`config.mk`:
```
export PLATFORM = ihp-sg13g2
export DESIGN_NAME = mac_accumulator
export DESIGN_NICKNAME = d
export VERILOG_FILES = /design/src/rtl/mac_pkg.sv /design/src/rtl/sat_add.sv /design/src/rtl/mac_accumulator.sv
export SDC_FILE = /design/constraint.sdc
export NUM_CORES = 1
export LEC_CHECK = 0
export ABC_AREA = 1
export BUFFER_PORTS_ARGS = -buffer_cell sg13g2_buf_2
export CORE_AREA = 25 25 137 140
export CTS_BUF_LIST = sg13g2_buf_8
export DETAILED_ROUTE_END_ITERATION = 8
export DIE_AREA = 0 0 162 165
export HOLD_SLACK_MARGIN = 0.05
export PLACE_DENSITY = 0.85
export SKIP_CTS_REPAIR_TIMING = 1
export SYNTH_ARGS = -nofsm -noshare
export SYNTH_HDL_FRONTEND = slang
export SYNTH_SLANG_ARGS = --single-unit
```
`constraint.sdc`:
```
create_clock -name clk -period 3.9 [get_ports clk]
set_clock_uncertainty 0.2 [all_clocks]
set_input_delay 0.78 -clock clk [delete_from_list [all_inputs] [get_ports clk]]
set_output_delay 0.78 -clock clk [all_outputs]
set_load 0.02 [all_outputs]
```
`src/rtl/mac_pkg.sv`:
```
// Shared defaults, FSM encoding and saturation bounds for the MAC accumulation lane.
// Latency: n/a (declarations only).
// Backpressure: n/a.
package mac_pkg;

    localparam int MAC_OUT_WIDTH_DEF = 18;
    localparam int ACC_WIDTH_DEF     = 24;
    localparam int LEN_WIDTH_DEF     = 8;

    // ACC: collecting products; HOLD: presenting a finished group sum
    typedef enum logic {
        ACC  = 1'b0,
        HOLD = 1'b1
    } state_t;

    // Largest value representable in a w-bit two's complement word
    function automatic logic signed [63:0] sat_hi(input int w);
        return (64'sd1 <<< (w - 1)) - 64'sd1;
    endfunction

    // Smallest value representable in a w-bit two's complement word
    function automatic logic signed [63:0] sat_lo(input int w);
        return -(64'sd1 <<< (w - 1));
    endfunction

endpackage

```
`src/rtl/sat_add.sv`:
```
// Signed W-bit add evaluated at W+1 bits, clamped back to W bits with a clip flag.
// Latency: combinational.
// Backpressure: none.
module sat_add
    import mac_pkg::*;
#(
    parameter int W = ACC_WIDTH_DEF
) (
    input  logic signed [W-1:0] a,
    input  logic signed [W-1:0] b,
    output logic signed [W-1:0] sum,
    output logic                clip
);

    localparam logic signed [W-1:0] HI = W'(sat_hi(W));
    localparam logic signed [W-1:0] LO = W'(sat_lo(W));

    logic [W:0] wide;

    // One guard bit catches overflow; a mismatch between the top two bits means the W-bit result is out of range
    always_comb begin
        wide = {a[W-1], a} + {b[W-1], b};
        clip = wide[W] ^ wide[W-1];
        if (!clip) begin
            sum = wide[W-1:0];
        end else if (wide[W]) begin
            sum = LO;
        end else begin
            sum = HI;
        end
    end

endmodule

```
`src/rtl/mac_accumulator.sv`:
```
// Sums groups of signed products into a saturating accumulator; emits each group sum with a sticky overflow flag.
// Latency: closing product accepted at edge t gives out_valid_o from t+1; one product per cycle while collecting.
// Backpressure: prod_ready_o drops while a result is held; the next group starts the edge after the output handshake.
module mac_accumulator
    import mac_pkg::*;
#(
    parameter int MAC_OUT_WIDTH = MAC_OUT_WIDTH_DEF,
    parameter int ACC_WIDTH     = ACC_WIDTH_DEF,
    parameter int LEN_WIDTH     = LEN_WIDTH_DEF
) (
    input  logic                 clk,
    input  logic                 rst,
    input  logic                 clr_i,
    input  logic                 prod_valid_i,
    output logic                 prod_ready_o,
    input  logic [MAC_OUT_WIDTH-1:0] prod_i,
    input  logic                 prod_last_i,
    input  logic [LEN_WIDTH-1:0] acc_len_i,
    output logic                 out_valid_o,
    input  logic                 out_ready_i,
    output logic [ACC_WIDTH-1:0] out_data_o,
    output logic                 out_ovf_o
);

    state_t state, state_nxt;

    logic signed [ACC_WIDTH-1:0] acc;
    logic [LEN_WIDTH-1:0]        cnt;
    logic [LEN_WIDTH-1:0]        len_q;
    logic                        ovf_acc;

    logic signed [ACC_WIDTH-1:0] prod_ext;
    logic signed [ACC_WIDTH-1:0] sum_sat;
    logic                        clip;
    logic                        accept;
    logic                        first;
    logic [LEN_WIDTH-1:0]        len_eff;
    logic                        close;

    assign prod_ext = ACC_WIDTH'($signed(prod_i));
    assign accept   = prod_valid_i & prod_ready_o;
    assign first    = (cnt == '0);
    // On the first product len_q is not loaded yet, so the live length input decides (len=1 closes at once)
    assign len_eff  = first ? acc_len_i : len_q;
    assign close    = accept & (prod_last_i |
                      ((len_eff != '0) && (cnt == len_eff - LEN_WIDTH'(1))));

    sat_add #(.W(ACC_WIDTH)) u_sat_add (
        .a    (acc),
        .b    (prod_ext),
        .sum  (sum_sat),
        .clip (clip)
    );

    // State register
    always_ff @(posedge clk) begin
        if (rst) begin
            state <= ACC;
        end else begin
            state <= state_nxt;
        end
    end

    // Next state: abort wins, otherwise close a group or release a held result
    always_comb begin
        state_nxt = state;
        if (clr_i) begin
            state_nxt = ACC;
        end else begin
            case (state)
                ACC:     if (close)       state_nxt = HOLD;
                HOLD:    if (out_ready_i) state_nxt = ACC;
                default: state_nxt = ACC;
            endcase
        end
    end

    // Handshake outputs decoded from state; ready is masked while reset is held
    always_comb begin
        prod_ready_o = (state == ACC) && !rst;
        out_valid_o  = (state == HOLD);
    end

    // Accumulator, group counter, length latch and output register
    always_ff @(posedge clk) begin
        if (rst) begin
            acc        <= '0;
            cnt        <= '0;
            len_q      <= '0;
            ovf_acc    <= 1'b0;
            out_data_o <= '0;
            out_ovf_o  <= 1'b0;
        end else if (clr_i) begin
            acc     <= '0;
            cnt     <= '0;
            ovf_acc <= 1'b0;
        end else if (accept) begin
            if (first) begin
                len_q <= acc_len_i;
            end
            if (close) begin
                out_data_o <= sum_sat;
                out_ovf_o  <= ovf_acc | clip;
                acc        <= '0;
                cnt        <= '0;
                ovf_acc    <= 1'b0;
            end else begin
                acc     <= sum_sat;
                cnt     <= cnt + LEN_WIDTH'(1);
                ovf_acc <= ovf_acc | clip;
            end
        end
    end

endmodule

```
==> results_tabular.tex, run 1 <==
\begin{tabular}{lr}
\hline
Metric & Value \\
\hline
\multicolumn{2}{l}{\textbf{Timing}} \\
\quad RSZ-0062 raised after global routing & false \\
\quad Setup TNS after final layout & 0 ns \\
\quad Final Slew Violations & 0 \\
\quad Final worst-path cycle share & 82.10\% \\
\quad Worst-Margin Slew & 0.3220 ns \\
\quad Hold Violations, Final & 0 \\
\quad Max Clk Rate & approximately 0.31 GHz \\
\quad Final setup fails & 0 \\
\quad Clock period minus worst slack & 3.202 ns \\
\quad Max-fanout violation count & 1 \\
\quad Worst Setup Slack, final & 0.6982 ns \\
\quad Relative slew margins & 87.16\% \\
\multicolumn{2}{l}{\textbf{Cells and area}} \\
\quad Design Area, Final & roughly 0.0093 sq mm \\
\quad Count of antenna diodes in the layout & 0 \\
\quad Final Net Count & 768 \\
\quad Number of fill cells & 644 \\
\quad Share of cells above drive strength 1 & between 10\% and 20\% \\
\quad Footprint of the multi-input gates & 0.004059 sq mm \\
\quad Leading cell type in the layout, fill and taps excluded & nand2\_1 \\
\quad Top library cells by usage in the layout, fill and taps aside & nand2\_1, dfrbpq\_1, tiehi \\
\quad Layout-stage area growth over the synthesis result & 17.58\% \\
\quad Post-layout util & around three quarters \\
\quad Register area & 0.003282 sq mm \\
\multicolumn{2}{l}{\textbf{Drt}} \\
\quad Detailed-router iteration count before antenna repair & 5 \\
\quad DRC & 0 \\
\quad Wire length reported by the detailed router & 15170 microns \\
\quad WL/cell & 20.31 microns \\
\quad Average vias per placed instance & between 5 and 6 \\
\quad Routed Antenna Nets & 0 \\
\quad Number of design-rule violations left by the first detailed-router iteration & around 230 \\
\quad Overall via count from detail\_route & around 4k \\
\multicolumn{2}{l}{\textbf{Place}} \\
\quad Weighted congestion reported at the end of routability-driven placement & $\sim$0.49 \\
\quad Post-place setup slack & 0.4867 ns \\
\quad Half-perimeter wire length after placement & 12040 microns \\
\quad Number of buffer cells added on primary ports & 58 \\
\quad Placement Cell Area & 0.008802 sq mm \\
\multicolumn{2}{l}{\textbf{Logic synthesis}} \\
\quad Post-Synthesis Mean Instance Area & 13.46 sq um \\
\quad Syn. warnings & 1 \\
\quad Most used flip-flop cell after synthesis & dfrbpq\_1 \\
\quad Count of different cell masters after synthesis & 31 \\
\quad Sequential area share after synthesis & between 40\% and 50\% \\
\quad Seq cells post-synth & 67 \\
\quad Combined area of all synthesized cells & 0.007887 sq mm \\
\quad Post-Synthesis Cells & between 500 and 600 \\
\multicolumn{2}{l}{\textbf{Clocking}} \\
\quad Clock tree from TritonCTS & done \\
\quad Total number of H-tree levels & 4 \\
\quad Root buffer selected by CTS & buf\_8 \\
\quad Cts bufs inserted & 17 \\
\quad Number of buffers on the longest clock path & 2 \\
\quad Number of sinks on the clock net & 67 \\
\quad Clock latency on the worst-skew pair & 0.23 ns \\
\quad Clock slew seen by the registers of the worst setup and hold paths & 0.03 ns \\
\multicolumn{2}{l}{\textbf{Global routing}} \\
\quad First-pass GRT wire length & 24800 microns \\
\quad Number of antenna violations at the first check in global routing & 0 \\
\quad Maximum number of pins on one net before global-route repair & 17 \\
\quad Via count of the first global-routing pass & 4122 \\
\quad Global route overflow & 0 \\
\quad Global-route usage over all layers & approximately 8.1\% \\
\multicolumn{2}{l}{\textbf{Floorplan}} \\
\quad Width of the die & 162 microns \\
\quad I/O pins & 59 \\
\quad Area of the core & 0.01263 sq mm \\
\quad Cell Rows & 30 \\
\quad Area of the die & between 0.02 and 0.03 sq mm \\
\quad Initial Utilization & 62.46\% \\
\quad Vertical die dimension & 165 microns \\
\quad Number of well taps & 0 \\
\multicolumn{2}{l}{\textbf{Setup path}} \\
\quad Category of the worst setup path launch point & primary input \\
\quad Worst-path maximum fanout & 7 \\
\quad Worst path max stage delay & 0.16 ns \\
\quad Data required time at the worst endpoint & 3.80 ns \\
\quad Most frequent cell on the critical path & nand2\_2 \\
\quad Path type of the worst setup path & primary input to flop \\
\quad Critical Path Sink Type & flop \\
\quad Count of buffering cells on the critical path with inverters included & 3 \\
\quad Worst path arrival time & 3.10 ns \\
\quad Kind of cell adding the most delay to the critical path & simple AND/OR/NAND/NOR gates \\
\quad Crit path max-delay cell type & buf\_1 \\
\multicolumn{2}{l}{\textbf{Pwr}} \\
\quad Max VDD drop & 2074 uV \\
\quad P per Cell Area & 175.8 mW/mm\^{}2 \\
\quad Leakage power of the design & 248.6 nW \\
\multicolumn{2}{l}{\textbf{Run status}} \\
\quad Status & complete, but fails checks \\
\quad Failing checks & fanout limit \\
\multicolumn{2}{l}{\textbf{Worst hold path}} \\
\quad Class of the most critical hold timing path & flop to flop \\
\multicolumn{2}{l}{\textbf{Job}} \\
\quad Reported max-cap violation count & 0 \\
\hline
\end{tabular}
==> synthesized netlist by cell type, types with 8 or more instances <==
cell type	count	area, sq um
a21oi_1	52	471.7
buf_1	11	79.83
dfrbpq_1	67	3282
inv_1	36	196.0
nand2_1	162	1176
nand2_2	13	141.5
nand2b_1	8	72.58
nand3_1	14	127.0
nor2_1	61	442.7
nor2_2	22	239.5
o21ai_1	47	426.4
or2_1	9	81.65
xnor2_1	26	377.4
xor2_1	13	188.7
==> path summary, 6_finish.rpt <==
path	from	endpoint	slack [ns]	depth (start not counted)
worst min register to register	cnt[2]	cnt[2]	0.1	2
worst max-delay path	prod_i[0]	acc[10]	0.70	31
worst max register to register	cnt[0]	out_data_o[4]	0.78	18
worst min-delay path	cnt[2]	cnt[2]	0.1	2
==> registers in the layout, indices dropped and copies added (netlist names) <==
register     flops
acc             24
cnt              8
len_q            8
out_data_o      24
out_ovf_o        1
out_valid_o      1
ovf_acc          1
==> cell type report <==
type                       instances  share of cell area [%]
sequential                        67                   35.39
multi-input combinational        456                   43.77
timing repair buffer              90                   8.198
inverter                          37                   2.309
tie                               67                   5.244
clock inverter                    13                  0.7631
clock buffer                      17                   4.324
==> through the flow <==
step	hold WS (ns)	total power, mW	std cells
6_report	0.09729	1.630	747
3_5_place_dp	0.09425	1.101	717
3_3_place_gp	0.08423	1.097	717
5_1_grt	0.1214	1.683	747
4_1_cts	0.1012	1.634	747
2_1_floorplan	0.07008	1.062	652
==> worst reg2reg max path, stage by stage, from the launching register on <==
cell	delay, ns
dfrbpq_1	0.23
nor2_2	0.08
nand3_1	0.09
nor4_2	0.26
nand2b_1	0.12
o21ai_1	0.12
nand3_1	0.22
nor2b_2	0.11
nand2_2	0.08
xnor2_1	0.11
xnor2_1	0.11
nor4_1	0.17
a21o_2	0.18
nand2_2	0.07
nor2_2	0.22
buf_1	0.23
buf_1	0.22
o21ai_1	0.10
nor2_1	0.08
==> metal layers <==
layer	wire length (microns)	vias up	share of wire (%)	GRT usage, %
Metal1	-	2148	-	-
Metal2	8353	1813	55	22.25
Metal3	5983	111	39	11.49
Metal4	831	0	5.5	0
Metal5	0	-	0	0
==> cell families (layout without fill, tap and decap cells) <==
kind of cell | count (synthesis) | after routing | synth area share (%)
xor+xnor | 39 | 39 | 7.177
other cells | 1 | 67 | 0.09202
buf+inv | 62 | 157 | 6.832
flops | 67 | 67 | 41.62
simple gates | 314 | 314 | 32.21
compound gates | 103 | 103 | 12.08
==> report_power, final <==
| part | switching [mW] | internal (mW) |
|---|---|---|
| logic | 0.0868 | 0.0505 |
| registers | 0.00672 | 0.951 |
| clock network | 0.208 | 0.327 |
No activity file was read; power rests on OpenSTA's default activity.
==> run 2: changes to the inputs <==
--- a/config.mk
+++ b/config.mk
@@ -7,12 +7,12 @@
 export LEC_CHECK = 0
 export ABC_AREA = 1
 export BUFFER_PORTS_ARGS = -buffer_cell sg13g2_buf_2
-export CORE_AREA = 25 25 137 140
+export CORE_AREA = 25 25 147 150
 export CTS_BUF_LIST = sg13g2_buf_8
 export DETAILED_ROUTE_END_ITERATION = 8
-export DIE_AREA = 0 0 162 165
+export DIE_AREA = 0 0 172 175
 export HOLD_SLACK_MARGIN = 0.05
-export PLACE_DENSITY = 0.85
+export PLACE_DENSITY = 0.75
 export SKIP_CTS_REPAIR_TIMING = 1
 export SYNTH_ARGS = -nofsm -noshare
 export SYNTH_HDL_FRONTEND = slang
==> constraint.sdc (replaced) <==
create_clock -name clk -period 2.8 [get_ports clk]
set_clock_uncertainty 0.2 [all_clocks]
set_input_delay 0.56 -clock clk [delete_from_list [all_inputs] [get_ports clk]]
set_output_delay 0.56 -clock clk [all_outputs]
set_load 0.02 [all_outputs]
==> run 2 against run 1 <==
The flow still finishes with violations (fanout limit). Utilization decreased by 6.7 points. First-iteration DRC count decreased by 9.0%. Combinational power grew 50%. Via count fell by 0.42%. Critical path depth decreased by 11. Global-route usage shrank 1.1 points. Count of clock-buffer cells in the layout unchanged. Largest cell class unchanged. Largest power group unchanged.
==> results_tabular.tex, run 2 (synthesis gave the netlist of run 1 again) <==
\begin{tabular}{lr}
\hline
Metric & Value \\
\hline
\multicolumn{2}{l}{\textbf{Clocking}} \\
\quad Cts bufs inserted & 17 \\
\quad Clock slew seen by the registers of the worst setup and hold paths & around 0.030 ns \\
\quad Number of sinks on the clock net & 67 \\
\quad Number of buffers on the longest clock path & 2 \\
\quad Total number of H-tree levels & 4 \\
\quad Root buffer selected by CTS & buf\_8 \\
\quad Clock tree from TritonCTS & done \\
\quad Clock latency on the worst-skew pair & 0.23 ns \\
\multicolumn{2}{l}{\textbf{Floorplan}} \\
\quad Area of the core & between 0.01 and 0.015 sq mm \\
\quad Initial Utilization & 53.69\% \\
\quad Width of the die & 172 microns \\
\quad Cell Rows & 32 \\
\quad Number of well taps & 0 \\
\quad I/O pins & 59 \\
\quad Area of the die & 0.03010 sq mm \\
\quad Vertical die dimension & 175 microns \\
\multicolumn{2}{l}{\textbf{Drt}} \\
\quad WL/cell & 19.58 microns \\
\quad Routed Antenna Nets & 0 \\
\quad Metal2 wire length & 8677 microns \\
\quad Average vias per placed instance & 5.166 \\
\quad Total Metal3 wirelength after detailed routing & 6210 microns \\
\quad DRC & 0 \\
\quad Highest routed layer & Metal4 \\
\quad Wire length reported by the detailed router & 15370 microns \\
\quad Overall via count from detail\_route & around 4.1k \\
\quad Metal4 wire length & 483 microns \\
\quad Detailed-router iteration count before antenna repair & 4 \\
\quad Number of design-rule violations left by the first detailed-router iteration & 213 \\
\multicolumn{2}{l}{\textbf{Setup path}} \\
\quad Count of buffering cells on the critical path with inverters included & 5 \\
\quad Worst path max stage delay & between 0.2 and 0.25 ns \\
\quad Path depth of the worst reg2reg path & 20 \\
\quad List of cells traversed by the critical path & inv\_1 -> nand3\_1 -> nor4\_2 -> buf\_2 -> nand2b\_1 -> o21ai\_1 -> nand3\_1 -> nor2b\_2 -> nand2\_2 -> xnor2\_1 -> xnor2\_1 -> nor4\_1 -> a21o\_2 -> nand2\_2 -> nor2\_2 -> buf\_8 -> buf\_4 -> buf\_8 -> o21ai\_1 -> nor2\_1 \\
\quad First element of the critical path & cnt[2] \\
\quad Critical Path Sink Type & flop \\
\quad Crit path max-delay cell type & nand3\_1 \\
\quad CP Depth & 20 \\
\quad Timing endpoint of the critical path & out\_data\_o[13] \\
\quad Worst-path maximum fanout & 8 \\
\quad Category of the worst setup path launch point & flop \\
\quad Path type of the worst setup path & flop to flop \\
\quad Data required time at the worst endpoint & 2.70 ns \\
\quad Worst path arrival time & 2.57 ns \\
\quad Reg-to-reg endpoint & out\_data\_o[13] \\
\quad RR Startpoint & cnt[2] \\
\quad Kind of cell adding the most delay to the critical path & simple AND/OR/NAND/NOR gates \\
\quad Worst-case register-to-register setup slack & approximately 0.13 ns \\
\multicolumn{2}{l}{\textbf{Place}} \\
\quad Half-perimeter wire length after placement & 11990 microns \\
\quad Weighted congestion reported at the end of routability-driven placement & 0.5041 \\
\quad Post-place setup slack & -0.1017 ns \\
\quad Number of buffer cells added on primary ports & 58 \\
\multicolumn{2}{l}{\textbf{Timing}} \\
\quad Max Clk Rate & 0.3751 GHz \\
\quad Setup TNS after final layout & 0 ns \\
\quad Hold Slack & between 0.1 and 0.15 ns \\
\quad Final setup fails & 0 \\
\quad Clock period minus worst slack & 2.666 ns \\
\quad Hold Violations, Final & 0 \\
\quad Final worst-path cycle share & 95.21\% \\
\quad Final Slew Violations & 0 \\
\quad Worst-Margin Slew & 0.2389 ns \\
\quad Relative slew margins & 90.47\% \\
\quad Worst Setup Slack, final & 0.1342 ns \\
\quad Max-fanout violation count & 1 \\
\multicolumn{2}{l}{\textbf{Global routing}} \\
\quad Maximum number of pins on one net before global-route repair & 17 \\
\quad Global-route usage over all layers & 6.964\% \\
\quad Via count of the first global-routing pass & 4009 \\
\quad Global route overflow & 0 \\
\quad Number of antenna violations at the first check in global routing & 0 \\
\quad First-pass GRT wire length & $\sim$24000 microns \\
\multicolumn{2}{l}{\textbf{Pwr}} \\
\quad Leakage power of the design & 353.1 nW \\
\quad Total chip power & 2.284 mW \\
\quad P per Cell Area & approximately 230 mW/mm\^{}2 \\
\quad Max VDD drop & 4124 uV \\
\multicolumn{2}{l}{\textbf{Cells and area}} \\
\quad Final Net Count & 806 \\
\quad Top flop regs & acc: 24 flops, out\_data\_o: 24 flops \\
\quad Layout-stage area growth over the synthesis result & 24.20\% \\
\quad Top library cells by usage in the layout, fill and taps aside & nand2\_1, tiehi, buf\_2 \\
\quad Leading cell type in the layout, fill and taps excluded & nand2\_1 \\
\quad Post-layout util & between 60\% and 70\% \\
\quad Count of antenna diodes in the layout & 0 \\
\quad Share of cells above drive strength 1 & about 20\% \\
\multicolumn{2}{l}{\textbf{Job}} \\
\quad Reported max-cap violation count & 0 \\
\multicolumn{2}{l}{\textbf{Run status}} \\
\quad Failing checks & fanout limit \\
\quad Status & complete, but fails checks \\
\multicolumn{2}{l}{\textbf{Worst hold path}} \\
\quad Class of the most critical hold timing path & flop to flop \\
\hline
\end{tabular}
run 2: metal layers:
layer,vias up,track usage [%]
Metal5,-,0
Metal4,0,0
Metal3,90,10.62
Metal2,1731,17.94
Metal1,2234,-
run 2: cell type report:
class / instances / area (sq um)
clock inverters: 13 / 70.76
tie cells: 67 / 486.3
repair buffers: 128 / 1208
flip-flops and latches: 67 / 3286
inverters: 37 / 214.1
clock buffers: 17 / 401.0
multi-input cells: 456 / 4130
fillers: 781 / 4893
run 2: worst min-delay path by stage:
| stage | from | end | slack [ns] | depth (start not counted) |
|---|---|---|---|---|
| after floorplan | cnt[2] | cnt[2] | 0.07 | 2 |
| after global placement | cnt[2] | cnt[2] | 0.09 | 2 |
| after detailed placement | cnt[2] | cnt[2] | 0.09 | 2 |
| after CTS | cnt[2] | cnt[2] | 0.10 | 2 |
| after global routing | cnt[2] | cnt[2] | 0.12 | 2 |
| final | cnt[2] | cnt[2] | 0.10 | 2 |
run 2: stage by stage:
stage,cells,instance area [sq um]
2_1_floorplan,652,8366
3_3_place_gp,734,9052
3_5_place_dp,734,9052
4_1_cts,764,9524
5_1_grt,785,9796
6_report,785,9796
run 2: where the power goes:
part           total, mW  switching (mW)  internal [mW]
Clock              0.743           0.288          0.455
Sequential          1.33         0.00911           1.33
Combinational      0.206           0.125         0.0814
run 2: worst reg2reg max path, stage delays in order, from the launching register on:
cell	delay [ns]
dfrbpq_1	0.17
inv_1	0.08
nand3_1	0.12
nor4_2	0.13
buf_2	0.13
nand2b_1	0.07
o21ai_1	0.11
nand3_1	0.21
nor2b_2	0.10
nand2_2	0.08
xnor2_1	0.13
xnor2_1	0.12
nor4_1	0.13
a21o_2	0.17
nand2_2	0.07
nor2_2	0.08
buf_8	0.10
buf_4	0.11
buf_8	0.09
o21ai_1	0.06
nor2_1	0.08
==> run 3: changes to the inputs <==
--- a/config.mk
+++ b/config.mk
@@ -12,7 +12,7 @@
 export DETAILED_ROUTE_END_ITERATION = 8
 export DIE_AREA = 0 0 172 175
 export HOLD_SLACK_MARGIN = 0.05
-export PLACE_DENSITY = 0.75
+export PLACE_DENSITY = 0.88
 export SKIP_CTS_REPAIR_TIMING = 1
 export SYNTH_ARGS = -nofsm -noshare
 export SYNTH_HDL_FRONTEND = slang
==> run 3 against run 2 <==
The flow still finishes with violations (fanout limit). Maximum frequency is 0.14% higher. Critical endpoint is now out_data_o[9]. Sequential share of layout area is 0.26 points higher. Via count is 7.4% higher. Wire length is 6.1% higher. Critical path depth is 1 higher.
==> results_tabular.tex, run 3 (synthesis gave the netlist of run 1 again) <==
\begin{tabular}{lr}
\hline
Metric & Value \\
\hline
\multicolumn{2}{l}{\textbf{Run status}} \\
\quad Status & complete, but fails checks \\
\quad Failing checks & fanout limit \\
\multicolumn{2}{l}{\textbf{Drt}} \\
\quad Metal2 wire length & around 9100 microns \\
\quad Wire length reported by the detailed router & $\sim$16000 microns \\
\quad Detailed-router iteration count before antenna repair & 4 \\
\quad Total Metal3 wirelength after detailed routing & 6222 microns \\
\quad Routed Antenna Nets & 0 \\
\quad Metal4 wire length & 1000 microns \\
\quad WL/cell & roughly 21 microns \\
\quad DRC & 0 \\
\quad Average vias per placed instance & 5.554 \\
\quad Number of design-rule violations left by the first detailed-router iteration & 376 \\
\quad Overall via count from detail\_route & $\sim$4.4k \\
\multicolumn{2}{l}{\textbf{Place}} \\
\quad Half-perimeter wire length after placement & 12850 microns \\
\quad Weighted congestion reported at the end of routability-driven placement & 0.4852 \\
\quad Number of buffer cells added on primary ports & 58 \\
\multicolumn{2}{l}{\textbf{Setup path}} \\
\quad Critical Path Sink Type & flop \\
\quad Worst path max stage delay & 0.21 ns \\
\quad Category of the worst setup path launch point & flop \\
\quad Worst-path maximum fanout & 8 \\
\quad Data required time at the worst endpoint & approximately 2.7 ns \\
\quad Count of buffering cells on the critical path with inverters included & 4 \\
\quad Worst path arrival time & approximately 2.6 ns \\
\quad Path type of the worst setup path & flop to flop \\
\quad Kind of cell adding the most delay to the critical path & simple AND/OR/NAND/NOR gates \\
\quad Crit path max-delay cell type & dfrbpq\_2 \\
\quad List of cells traversed by the critical path & nor2\_2 -> nand3\_1 -> nor4\_2 -> buf\_4 -> nand2b\_1 -> o21ai\_1 -> nand3\_1 -> nor2b\_2 -> nand2\_2 -> nor2b\_2 -> xnor2\_1 -> nand3\_1 -> a21oi\_1 -> a21o\_2 -> nand2\_2 -> nor2\_2 -> buf\_8 -> inv\_8 -> buf\_2 -> nor2\_2 -> nor2\_1 \\
\multicolumn{2}{l}{\textbf{Cells and area}} \\
\quad Share of cells above drive strength 1 & 18.75\% \\
\quad Top library cells by usage in the layout, fill and taps aside & nand2\_1, tiehi, dfrbpq\_1 \\
\quad Footprint of the multi-input gates & 0.004108 sq mm \\
\quad Layout-stage area growth over the synthesis result & 23.26\% \\
\quad Count of antenna diodes in the layout & 0 \\
\quad Number of fill cells & 734 \\
\quad Top flop regs & acc: 24 flops, out\_data\_o: 24 flops \\
\quad Leading cell type in the layout, fill and taps excluded & nand2\_1 \\
\quad Final Net Count & between 800 and 900 \\
\quad Post-layout util & between 60\% and 70\% \\
\quad Register area & 0.003286 sq mm \\
\multicolumn{2}{l}{\textbf{Clocking}} \\
\quad Clock slew seen by the registers of the worst setup and hold paths & 0.03 ns \\
\quad Total number of H-tree levels & 4 \\
\quad Number of buffers on the longest clock path & 2 \\
\quad Clock latency on the worst-skew pair & 0.23 ns \\
\quad Cts bufs inserted & 17 \\
\quad Number of sinks on the clock net & 67 \\
\quad Clock tree from TritonCTS & done \\
\quad Root buffer selected by CTS & buf\_8 \\
\multicolumn{2}{l}{\textbf{Floorplan}} \\
\quad Vertical die dimension & 175 microns \\
\quad Area of the die & 0.03010 sq mm \\
\quad Cell Rows & 32 \\
\quad Initial Utilization & 53.69\% \\
\quad Number of well taps & 0 \\
\quad I/O pins & 59 \\
\quad Area of the core & 0.01469 sq mm \\
\quad Width of the die & approximately 170 microns \\
\multicolumn{2}{l}{\textbf{Timing}} \\
\quad Clock period minus worst slack & 2.662 ns \\
\quad Relative slew margins & 91.00\% \\
\quad Final setup fails & 0 \\
\quad Worst-Margin Slew & 0.2258 ns \\
\quad Final Slew Violations & 0 \\
\quad Hold Violations, Final & 0 \\
\quad Setup TNS after final layout & 0 ns \\
\quad Max Clk Rate & 0.3757 GHz \\
\quad Max-fanout violation count & 1 \\
\quad Final worst-path cycle share & a little over nine tenths \\
\multicolumn{2}{l}{\textbf{Global routing}} \\
\quad Via count of the first global-routing pass & a little over 4k \\
\quad Global-route usage over all layers & 7.439\% \\
\quad Maximum number of pins on one net before global-route repair & 17 \\
\quad First-pass GRT wire length & $\sim$26000 microns \\
\quad Global route overflow & 0 \\
\quad Number of antenna violations at the first check in global routing & 0 \\
\multicolumn{2}{l}{\textbf{Worst hold path}} \\
\quad Class of the most critical hold timing path & flop to flop \\
\multicolumn{2}{l}{\textbf{Pwr}} \\
\quad P per Cell Area & 234.2 mW/mm\^{}2 \\
\quad Max VDD drop & 4248 uV \\
\quad Leakage power of the design & 367.8 nW \\
\multicolumn{2}{l}{\textbf{Job}} \\
\quad Reported max-cap violation count & 0 \\
\hline
\end{tabular}
## run 3: cell count changes in the layout (fill, tap and decap cells not counted)
cell | previous run | this run
nor2b_2 | 2 | 3
buf_1 | 50 | 53
buf_2 | 66 | 64
nand2_1 | 145 | 152
buf_8 | 25 | 22
nand2_2 | 30 | 23
nor2b_1 | 7 | 6
buf_4 | 4 | 5
## run 3: worst paths after layout
path / startpoint / endpoint / slack, ns / depth (start not counted)
max: cnt[0] / out_data_o[9] / 0.14 / 21
min: cnt[2] / cnt[2] / 0.09 / 2
max reg2reg: cnt[0] / out_data_o[9] / 0.14 / 21
min reg2reg: cnt[2] / cnt[2] / 0.09 / 2
## run 3: through the flow
step	hold slack (ns)	instances	total power, mW	setup WS (ns)	area (sq um)
3_3_place_gp	0.08664	739	1.530	-0.01648	9016
2_1_floorplan	0.07008	652	1.480	0.1452	8366
5_1_grt	0.1186	784	2.360	-0.05299	9722
4_1_cts	0.09519	769	2.277	0.02309	9488
6_report	0.09356	784	2.276	0.1380	9722
3_5_place_dp	0.08811	739	1.539	-0.1113	9016
## run 3: cell type report
class	count	area share, %
clock buffers	17	4.125
inverters	37	2.202
repair buffers	127	11.89
flip-flops and latches	67	33.80
tie cells	67	5.002
multi-input cells	456	42.25
clock inverters	13	0.7279
## run 3: where the power goes
| part | switching [mW] | internal (mW) | total, mW |
|---|---|---|---|
| logic | 0.127 | 0.0780 | 0.206 |
| clock network | 0.281 | 0.455 | 0.736 |
| registers | 0.00954 | 1.33 | 1.33 |
## run 3: routing by layer
metal	track usage, %	part of all wire, %	vias to the layer above
Metal1	-	-	2227
Metal2	20.35	56	1939
Metal3	10.40	38	188
Metal4	0	6.1	0
Metal5	0	0	-
## run 3: tightest hold or removal path, cell delays in order (launching register included)
cell	delay, ns
dfrbpq_1	0.18
a21oi_1	0.05
nor3_1	0.04
